**config.mk**
```make
export PLATFORM = ihp-sg13g2
export DESIGN_NAME = mem_arbiter
export DESIGN_NICKNAME = d
export VERILOG_FILES = /design/src/rtl/mem_arbiter.sv
export SDC_FILE = /design/constraint.sdc
export NUM_CORES = 1
export LEC_CHECK = 0
export BUFFER_PORTS_ARGS = -buffer_cell sg13g2_buf_2
export CAP_MARGIN = 20
export CORE_MARGIN = 20
export CORE_UTILIZATION = 40
export DETAILED_ROUTE_END_ITERATION = 12
export GPL_TIMING_DRIVEN = 0
export PLACE_DENSITY = 0.63
export SLEW_MARGIN = 20
export SYNTH_ARGS = -nofsm -noshare
export SYNTH_HDL_FRONTEND = slang
export SYNTH_SLANG_ARGS = --single-unit
```
**constraint.sdc**
```tcl
create_clock -name clk -period 1.9 [get_ports clk]
set_input_delay 0.285 -clock clk [delete_from_list [all_inputs] [get_ports clk]]
set_output_delay 0.285 -clock clk [all_outputs]
set_load 0.03 [all_outputs]
```
**src/rtl/mem_arbiter.sv**
```systemverilog
// Two-port round-robin arbiter and sequencer for the shared 16x8 data RAM.
// Serialises reads and writes, times out stalled reads, and runs full-memory clears.
module mem_arbiter #(
    parameter int unsigned TIMEOUT    = 8,
    parameter int unsigned CLR_CYCLES = 2
) (
    input  logic       clk,
    input  logic       rst_n,
    input  logic       req0,
    input  logic       rw0,
    input  logic [3:0] addr0,
    input  logic [7:0] wdata0,
    output logic       ack0,
    output logic [7:0] rdata0,
    input  logic       req1,
    input  logic       rw1,
    input  logic [3:0] addr1,
    input  logic [7:0] wdata1,
    output logic       ack1,
    output logic [7:0] rdata1,
    output logic       err,
    input  logic       clr_req,
    output logic       clr_done,
    output logic       busy,
    output logic       grant_id,
    output logic       mem_rw,
    output logic       mem_clr,
    output logic [3:0] mem_address,
    output logic [7:0] mem_data_in,
    input  logic [7:0] mem_data_out,
    input  logic       mem_out_valid
);

    typedef enum logic [2:0] {IDLE, ISSUE, WAIT_RD, RESP, CLEAR} state_t;

    state_t     state_q, state_d;
    logic       last_q, last_d;
    logic       rw_q, rw_d;
    logic [7:0] tmo_q, tmo_d;
    logic [3:0] clr_cnt_q, clr_cnt_d;

    logic       ack0_q, ack0_d, ack1_q, ack1_d;
    logic [7:0] rdata0_q, rdata0_d, rdata1_q, rdata1_d;
    logic       err_q, err_d, clr_done_q, clr_done_d, busy_q, busy_d;
    logic       grant_id_q, grant_id_d, mem_rw_q, mem_rw_d, mem_clr_q, mem_clr_d;
    logic [3:0] mem_address_q, mem_address_d;
    logic [7:0] mem_data_in_q, mem_data_in_d;

    logic       sel;
    logic       resp_go, resp_rd, resp_err;
    logic [7:0] resp_data;

    // Outputs are registered, so each one is computed from the transition being taken.
    always_comb begin
        state_d       = state_q;
        last_d        = last_q;
        rw_d          = rw_q;
        tmo_d         = tmo_q;
        clr_cnt_d     = clr_cnt_q;
        ack0_d        = 1'b0;
        ack1_d        = 1'b0;
        err_d         = 1'b0;
        clr_done_d    = 1'b0;
        mem_rw_d      = 1'b0;
        mem_clr_d     = 1'b0;
        mem_data_in_d = '0;
        rdata0_d      = rdata0_q;
        rdata1_d      = rdata1_q;
        grant_id_d    = grant_id_q;
        mem_address_d = mem_address_q;
        sel           = 1'b0;
        resp_go       = 1'b0;
        resp_rd       = 1'b0;
        resp_err      = 1'b0;
        resp_data     = '0;

        case (state_q)
            IDLE: begin
                if (clr_req) begin
                    state_d   = CLEAR;
                    mem_clr_d = 1'b1;
                    clr_cnt_d = '0;
                end else if (req0 || req1) begin
                    sel           = (req0 && req1) ? ~last_q : req1;
                    grant_id_d    = sel;
                    rw_d          = sel ? rw1 : rw0;
                    mem_address_d = sel ? addr1 : addr0;
                    mem_rw_d      = rw_d;
                    mem_data_in_d = rw_d ? (sel ? wdata1 : wdata0) : '0;
                    state_d       = ISSUE;
                end
            end
            ISSUE: begin
                if (rw_q) begin
                    resp_go = 1'b1;
                end else begin
                    state_d = WAIT_RD;
                    tmo_d   = '0;
                end
            end
            WAIT_RD: begin
                if (mem_out_valid) begin
                    resp_go   = 1'b1;
                    resp_rd   = 1'b1;
                    resp_data = mem_data_out;
                end else if (tmo_q == 8'(TIMEOUT - 1)) begin
                    resp_go  = 1'b1;
                    resp_rd  = 1'b1;
                    resp_err = 1'b1;
                end else begin
                    tmo_d = tmo_q + 8'd1;
                end
            end
            RESP: begin
                last_d  = grant_id_q;
                state_d = IDLE;
            end
            CLEAR: begin
                // Extra final cycle carries clr_done so a requester dropping on it avoids a repeat clear.
                if (clr_cnt_q == 4'(CLR_CYCLES)) begin
                    state_d = IDLE;
                end else if (clr_cnt_q == 4'(CLR_CYCLES - 1)) begin
                    clr_done_d = 1'b1;
                    clr_cnt_d  = clr_cnt_q + 4'd1;
                end else begin
                    mem_clr_d = 1'b1;
                    clr_cnt_d = clr_cnt_q + 4'd1;
                end
            end
            default: state_d = IDLE;
        endcase

        if (resp_go) begin
            state_d = RESP;
            err_d   = resp_err;
            if (grant_id_q) begin
                ack1_d = 1'b1;
                if (resp_rd) rdata1_d = resp_data;
            end else begin
                ack0_d = 1'b1;
                if (resp_rd) rdata0_d = resp_data;
            end
        end

        busy_d = (state_d != IDLE);
    end

    always_ff @(posedge clk or negedge rst_n) begin
        if (!rst_n) begin
            state_q       <= IDLE;
            last_q        <= 1'b1;
            rw_q          <= 1'b0;
            tmo_q         <= '0;
            clr_cnt_q     <= '0;
            ack0_q        <= 1'b0;
            ack1_q        <= 1'b0;
            rdata0_q      <= '0;
            rdata1_q      <= '0;
            err_q         <= 1'b0;
            clr_done_q    <= 1'b0;
            busy_q        <= 1'b0;
            grant_id_q    <= 1'b0;
            mem_rw_q      <= 1'b0;
            mem_clr_q     <= 1'b0;
            mem_address_q <= '0;
            mem_data_in_q <= '0;
        end else begin
            state_q       <= state_d;
            last_q        <= last_d;
            rw_q          <= rw_d;
            tmo_q         <= tmo_d;
            clr_cnt_q     <= clr_cnt_d;
            ack0_q        <= ack0_d;
            ack1_q        <= ack1_d;
            rdata0_q      <= rdata0_d;
            rdata1_q      <= rdata1_d;
            err_q         <= err_d;
            clr_done_q    <= clr_done_d;
            busy_q        <= busy_d;
            grant_id_q    <= grant_id_d;
            mem_rw_q      <= mem_rw_d;
            mem_clr_q     <= mem_clr_d;
            mem_address_q <= mem_address_d;
            mem_data_in_q <= mem_data_in_d;
        end
    end

    assign ack0        = ack0_q;
    assign ack1        = ack1_q;
    assign rdata0      = rdata0_q;
    assign rdata1      = rdata1_q;
    assign err         = err_q;
    assign clr_done    = clr_done_q;
    assign busy        = busy_q;
    assign grant_id    = grant_id_q;
    assign mem_rw      = mem_rw_q;
    assign mem_clr     = mem_clr_q;
    assign mem_address = mem_address_q;
    assign mem_data_in = mem_data_in_q;

endmodule

```
==> run metrics, run 1 <==
Tightest Pin Transition around 410 ps; combinational group share of total power about a third; Post-Syn Nets 293; initial antenna violation count 0; Max clock buf depth 2; tapcell count 0; DR WL/cell approximately 25 microns; most frequent cell after synthesis dfrbpq_1; net switching power figure 1.10 mW; total power slightly below 4 mW; Max Cap Viol 0; 1st-pass router iterations 4; GP Congestion 0.540; buffers plus inverters on the worst setup path 3; CTS Sinks 53; status complete, no violations; Initial Utilization 42.4%; Metal4 Wirelength 24 microns; Netlist cell types 29; CP arrival around 1400 ps; remaining global-route overflow 0; final instance area between 5000 and 6000 sq um; global-route wire length before repair roughly 14 mm; Synth area leader dfrbpq_1; Max Used Layer Metal4; diodes inserted 0; slowest stage cell, crit path dfrbpq_1; part of the power in registers 56.4%; worst vdd ir between 10 and 15 mV; largest net degree at the start of global routing 9; Slew Limit Fails 0; HPWL Detailed ~7.2 mm; Seq/Total Area, Yosys 56.1%; synthesized area 4630 sq um; gr usage total 5.83%; fill cell count 622; Crit path max-delay family buffers and inverters; Placement Rows 27; ratio of cells with drive above 1 in the final layout 27.3%; Via-to-Cell Ratio roughly 5.6; post-CTS sizing 0; cts bufs inserted 9; P&R area growth vs syn 20.2%; Gate Count Post-Synth 253; cell internal pwr 2.76 mW; Clock Skew 4.81 ps; Tcrit/Tclk final 68.3%; Final Hold Fails 0; port bufs 75; die height 148 microns; Die Wd 148 microns; Clk Latency, worst-skew pair 230 ps; Worst Setup Path Type register to register; CTS Root Cell buf_4; pwr/cell area 695 nW/um^2; Yosys warnings 1; antenna-violating nets left 0; max frequency 770 MHz; Rel. slew slack a little over four fifths; top cells by count, synth 53 x dfrbpq_1, 30 x nand2_1, 25 x inv_1, 25 x o21ai_1, 22 x mux2_1; slowest stage delay, CP 240 ps; clock-pin slew on the worst setup and hold paths around 50 ps; TNS Setup 0 ps; core outline area 10900 sq um; postcts setup bufs 0; final core occ 50.9%; most used cell, CP buf_1; startpoint class of the critical path register; unrepaired setup endpoints after global routing false; Net Sw Frac 28.5%; hold_buf cts 0; endpoint class of the critical path register; DRT Wirelength 9.04 mm; max-fanout violation count 0; DRT Metal2 WL 4.64 mm; CP Max Fanout 8; number of global-route vias before repair ~2200; LEAKAGE approximately 370 nW; CTS tree built; min-delay worst type primary input to register; Clock H-tree levels 3; Ports 76; synth top area cells dfrbpq_1 56%, mux2_1 8.6%, o21ai_1 4.9%, nand2_1 4.7%, inv_1 2.9%; endpoints failing setup 0; Synth top area share 56.1%; Die ar. roughly 22000 sq um; dominant synthesized flop cell dfrbpq_1; critical path, cell by cell nor3_2, nand3b_1, buf_4, buf_1, a21oi_2, buf_1, and2_1; routed wl Metal3 4.38 mm; via count 1975; initial drt markers 75; minimum clock period 1300 ps; Nets slightly below 400; post-synthesis register bit count 53; Mean Syn Cell Area 18.3 sq um; DP Area 5420 sq um; DRC 0; worst endpoint required time 2010 ps; Clock power frac 10.6%
-- sequential cells by signal, summed over array words and instances (netlist names) --
register and flops:
last_q 1, mem_data_in 8, tmo_q 8, mem_address 4, clr_done 1, clr_cnt_q 4, grant_id 1, busy 1
err 1, rdata0 8, mem_rw 1, state_q 3, rw_q 1, ack1 1, ack0 1, rdata1 8
mem_clr 1
-- routing by layer --
metal	global-route usage, %	up-vias
Metal3	10.1	6
Metal4	0	0
Metal2	13.7	871
Metal5	0	-
Metal1	-	1098
-- worst min-delay path, stage by stage --
cell,delay [ps]
buf_2,60
nand2_1,30
o21ai_1,40
-- logic make-up after synthesis --
| group | count (synthesis) | share of synthesized area (%) |
|---|---|---|
| and+or+nand+nor | 103 | 20.5 |
| DFF | 53 | 56.1 |
| AOI/OAI and AO/OA | 41 | 8.78 |
| buffers and inverters | 34 | 5.96 |
| muxes | 22 | 8.62 |
-- layout by cell type (no fill, tap or decap), types with 6 or more instances in the layout --
master     n
buf_2     75
dfrbpq_1  53
nand2_1   30
inv_1     28
o21ai_1   25
mux2_1    22
buf_1     17
buf_4     14
nor2_1    11
and2_1    11
nand3_1    9
or2_1      7
a21oi_1    6
-- through the flow --
step	cells	worst slack, ps	hold WS (ps)
5_1_grt	355	467	194
4_1_cts	355	572	210
3_3_place_gp	328	703	286
3_5_place_dp	343	538	287
2_1_floorplan	253	895	260
6_report	355	602	220
-- path summary, 6_finish.rpt --
check | from | to | slack [ps] | cells after the start
max | state_q[2] | mem_data_in[1] | 600 | 7
min | mem_data_out[6] | rdata1[6] | 220 | 3
max reg2reg | state_q[2] | mem_data_in[1] | 600 | 7
min reg2reg | rdata1[6] | rdata1[6] | 300 | 2
max in group asynchronous | rst_n | rdata0[6] | 930 | 4
min in group asynchronous | rst_n | rdata1[6] | 400 | 2
-- layout make-up --
| type | count | area [sq um] | share of cell area (%) |
|---|---|---|---|
| clock buffer | 9 | 131 | 2.35 |
| clock inverter | 3 | 16.3 | 0.293 |
| sequential | 53 | 2600 | 46.7 |
| buffer | 8 | 132 | 2.38 |
| multi-input combinational | 166 | 1760 | 31.6 |
| timing repair buffer | 90 | 789 | 14.2 |
| inverter | 26 | 143 | 2.58 |
-- power by group through the flow --
stage / logic (mW) / registers, mW / clock network [mW]
after CTS: 1.29 / 2.18 / 0.428
final: 1.28 / 2.18 / 0.408
after floorplan: 0.636 / 2.42 / 0
after global placement: 1.24 / 2.20 / 0
after detailed placement: 1.29 / 2.20 / 0
after global routing: 1.40 / 2.21 / 0.465
No activity file was read; power rests on OpenSTA's default activity.
==> inputs of run 2 (changes only) <==
==> constraint.sdc (replaced) <==
create_clock -name clk -period 1.35 [get_ports clk]
set_input_delay 0.2025 -clock clk [delete_from_list [all_inputs] [get_ports clk]]
set_output_delay 0.2025 -clock clk [all_outputs]
set_load 0.03 [all_outputs]
==> run 2 against run 1 <==
Compared with the run above:
- clock-buffer cell count did not move
- clock skew barely moved
- combinational power rose by 41%
- critical path depth fell by 1
- critical path type unchanged
- critical endpoint is now rdata0[0]
==> run metrics, run 2 (synthesized netlist as in run 1, its figures left out) <==
status complete, no violations; 1st-pass router iterations 4; Worst Setup Path Type register to register; TNS Setup 0 ps; initial antenna violation count 0; core outline area 10900 sq um; diodes inserted 0; CTS Root Cell buf_4; Clock Skew 5.12 ps; pwr/cell area 978 nW/um^2; P&R area growth vs syn 20.3%; Clock H-tree levels 3; most frequent cells in the layout 77 x buf_2, 53 x dfrbpq_1, 30 x nand2_1; minimum clock period 1260 ps; reg2reg setup slack 90 ps; CP arrival approximately 1400 ps; hold_buf cts 0; gr usage total 5.83%; Clk Latency, worst-skew pair between 200 and 250 ps; Hold EP rdata1[6]; HP Start mem_data_out[6]; Ports 76; slowest stage cell, crit path nor4_2; LEAKAGE 366 nW; Max Cap Viol 0; cts bufs inserted 9; number of global-route vias before repair approximately 2200; largest net degree at the start of global routing 9; CTS Sinks 53; min-delay worst type primary input to register; worst vdd ir 17.2 mV; initial drt markers between 70 and 80; DRT Wirelength ~9 mm; CTS tree built; remaining global-route overflow 0; CP Max Fanout 8; Tcrit/Tclk final 93.2%; ratio of cells with drive above 1 in the final layout 27.9%; Reg2Reg Capture Point rdata0[0]; endpoints failing setup 0; port bufs 75; GP Congestion roughly 0.54; Die Wd 148 microns; endpoint class of the critical path register; DR WL/cell 25.5 microns; Final Hold Fails 0; unrepaired setup endpoints after global routing false; die height 148 microns; global-route wire length before repair 14.1 mm; Tightest Pin Transition 408 ps; post-route setup slack 91.7 ps; worst reg2reg startpoint state_q[0]; fill cell count 622; Reg2Reg Depth 6; dpl ws 43.8 ps; Fin Hold WS 137 ps; max-fanout violation count 0; Max clock buf depth 2; tapcell count 0; HPWL Detailed 7.15 mm; Via-to-Cell Ratio 5.58; antenna-violating nets left 0; Rel. slew slack 83.7%; Slew Limit Fails 0; clock-pin slew on the worst setup and hold paths 50 ps; Die ar. 21800 sq um; via count 1982; worst endpoint required time between 1000 and 1500 ps; Initial Utilization 42.4%; slowest stage delay, CP 330 ps; critical path, cell by cell buf_4, buf_1, or2_1, nor4_2, nand2_1, o21ai_1; max frequency 795 MHz; startpoint class of the critical path register; Nets 394; hold path cells 3; DRC 0; Placement Rows 27; commonest non-fill, non-tap cell in the layout buf_2; total power 5.45 mW
run 2: per-stage QoR:
step | util, % | cells | cell area [sq um]
global placement | 48.6 | 328 | 5310
CTS | 50.9 | 355 | 5560
detailed placement | 49.6 | 343 | 5420
finish | 51.0 | 355 | 5570
global route | 51.0 | 355 | 5570
floorplan | - | 253 | 4630
run 2: how the worst max path moves through the flow:
stage                from        endpoint  slack, ps
2_1_floorplan  state_q[2]        tmo_q[7]        350
3_3_place_gp     tmo_q[0]       rdata1[1]        230
3_5_place_dp   state_q[2]  mem_data_in[1]         40
4_1_cts        state_q[2]  mem_data_in[1]         20
5_1_grt        state_q[0]       rdata0[5]          5
6_report       state_q[0]       rdata0[0]         90
run 2: cell type report:
class                   count  area (sq um)  area share (%)
flip-flops and latches     53          2600            46.6
multi-input cells         166          1760            31.5
repair buffers             90           793            14.2
inverters                  26           143            2.57
plain buffers               8           132            2.38
clock buffers               9           131            2.35
clock inverters             3          16.3           0.293
run 2: per-layer routing:
layer   global-route usage [%]  up-vias  routed length [microns]  part of all wire, %
Metal5                       0        -                        0                    0
Metal4                       0        0                       51                 0.56
Metal2                    13.7      872                     4610                   51
Metal1                       -     1099                        -                    -
Metal3                    10.1       11                     4380                   48
run 2: report_power, final:
group          internal, mW  switching [mW]
registers              2.86           0.209
clock network         0.253           0.322
logic                 0.778            1.03
run 2: repair_timing:
| action | 4_1_cts | 5_1_grt |
|---|---|---|
| setup buffers | 0 | 0 |
| setup endpoints to repair | 0 | 8 |
| gates resized for setup | 0 | 2 |
run 2: critical path: cells and delay by family, from the launching register on:
| kind | cells | cell delay (ps) |
|---|---|---|
| AO/OA/AOI/OAI | 1 | 60 |
| flip-flops | 1 | 220 |
| buffers and inverters | 2 | 230 |
| AND/OR/NAND/NOR | 3 | 620 |
==> inputs of run 3 (changes only) <==
--- a/config.mk
+++ b/config.mk
@@ -6,12 +6,13 @@
 export NUM_CORES = 1
 export LEC_CHECK = 0
 export BUFFER_PORTS_ARGS = -buffer_cell sg13g2_buf_2
-export CAP_MARGIN = 20
+export CAP_MARGIN = 5
+export CORE_ASPECT_RATIO = 1.5
 export CORE_MARGIN = 20
 export CORE_UTILIZATION = 40
 export DETAILED_ROUTE_END_ITERATION = 12
 export GPL_TIMING_DRIVEN = 0
-export PLACE_DENSITY = 0.63
+export PLACE_DENSITY = 0.69
 export SLEW_MARGIN = 20
 export SYNTH_ARGS = -nofsm -noshare
 export SYNTH_HDL_FRONTEND = slang
==> run 3 against run 2 <==
Compared with the run above:
- clock power barely moved
- sequential share of layout area fell by 0.12 points
- design area rose by 0.26%
- sequential cell count did not move
- first-iteration DRC count fell by 21%
- via count rose by 2.0%
- final cell count rose by 0.28%
- critical endpoint is now tmo_q[2]
- largest cell class unchanged
==> run metrics, run 3 (synthesized netlist as in run 1, its figures left out) <==
Die Wd between 100 and 150 microns; initial drt markers 59; CP arrival roughly 1400 ps; status complete, no violations; slowest stage delay, CP between 200 and 250 ps; Initial Utilization 41.2%; LEAKAGE 384 nW; Hold EP err; Clock Skew 4.32 ps; die height ~170 microns; pwr/cell area 975 nW/um^2; endpoints failing setup 0; global-route wire length before repair 13.6 mm; port bufs 75; Fin Hold WS 129 ps; Max Cap Viol 0; core outline area 11200 sq um; DRT Wirelength 8.89 mm; Die ar. ~22000 sq um; cts bufs inserted 9; Placement Rows 34; diodes inserted 0; startpoint class of the critical path register; unrepaired setup endpoints after global routing false; HP Start mem_out_valid; reg2reg setup slack 110 ps; max-fanout violation count 0; Ports 76; DRC 0; post-route setup slack 107 ps; Metal4 Wirelength 191 microns; Slew Limit Fails 0; via count 2021; Nets 395; commonest non-fill, non-tap cell in the layout buf_2; CTS Root Cell buf_4; GP Congestion ~0.55; CTS tree built; DR WL/cell between 20 and 25 microns; worst reg2reg startpoint state_q[0]; final instance area 5580 sq um; antenna-violating nets left 0; Final Non-Filler Cells 356; Tcrit/Tclk final slightly above 90%; final core occ 49.7%; most frequent cells in the layout 77 x buf_2, 53 x dfrbpq_1, 30 x nand2_1; Clock H-tree levels 3; Worst Setup Path Type register to register; Reg2Reg Capture Point tmo_q[2]; CP Max Fanout 8; Via-to-Cell Ratio 5.68; clock-pin slew on the worst setup and hold paths 50 ps; Tightest Pin Transition 390 ps; tapcell count 0; total power 5.44 mW; max frequency between 800 and 900 MHz; dpl ws 1.88 ps; Max clock buf depth 2; endpoint class of the critical path register; Reg2Reg Depth 6; DRT Metal2 WL about 4.8 mm; initial antenna violation count 0; min-delay worst type primary input to register; 1st-pass router iterations 4; DP Area 5420 sq um; worst endpoint required time 1470 ps; dpl cells 343; fill cell count 652; Rel. slew slack 84.4%; largest net degree at the start of global routing 9; critical path, cell by cell buf_4, buf_1, or2_1, nor3_1, and4_1, mux2_1; ratio of cells with drive above 1 in the final layout 28.1%; TNS Setup 0 ps; HPWL Detailed 7.23 mm; P&R area growth vs syn 20.6%; routed wl Metal3 3.90 mm; Clk Latency, worst-skew pair 230 ps; slowest stage cell, crit path dfrbpq_1; hold path cells 2; remaining global-route overflow 0; Final Hold Fails 0; number of global-route vias before repair 2122; minimum clock period 1240 ps; worst vdd ir 11.3 mV; CTS Sinks 53; gr usage total 5.67%
run 3: worst max-delay path by stage:
stage          startpoint        endpoint  cells after the start
2_1_floorplan  state_q[2]        tmo_q[7]                      5
3_3_place_gp     tmo_q[0]            busy                      4
3_5_place_dp   state_q[2]  mem_data_in[6]                      7
4_1_cts        state_q[2]  mem_data_in[2]                      7
5_1_grt        state_q[2]  mem_data_in[3]                      7
6_report       state_q[0]        tmo_q[2]                      6
run 3: power breakdown:
| part | internal, mW | switching [mW] |
|---|---|---|
| combinational | 0.778 | 1.02 |
| sequential | 2.86 | 0.212 |
| clock | 0.252 | 0.320 |
| total | 3.89 | 1.55 |
run 3: critical path, delay by kind of cell (launching register included):
family,cells,cell delay [ps]
flip-flops,1,220
buffers and inverters,2,230
AND/OR/NAND/NOR,3,530
multiplexers,1,150
run 3: timing repair:
action                                  4_1_cts  5_1_grt
setup buffers                                 0        1
hold buffers                                  0        0
pin swaps                                     0        1
resized for setup                             1        1
endpoints found under the setup margin        8        9
run 3: cell type report:
class / count / area, sq um / share of cell area, %
sequential: 53 / 2600 / 46.5
multi-input combinational: 166 / 1760 / 31.5
timing repair buffer: 91 / 807 / 14.5
inverter: 26 / 143 / 2.57
buffer: 8 / 132 / 2.37
clock buffer: 9 / 131 / 2.34
clock inverter: 3 / 16.3 / 0.292
run 3: layer usage:
layer / share of wire, % / GRT usage, % / vias up
Metal1: - / - / 1103
Metal2: 54 / 13.9 / 885
Metal3: 44 / 9.19 / 33
Metal4: 2.1 / 0.108 / 0
Metal5: 0 / 0 / -
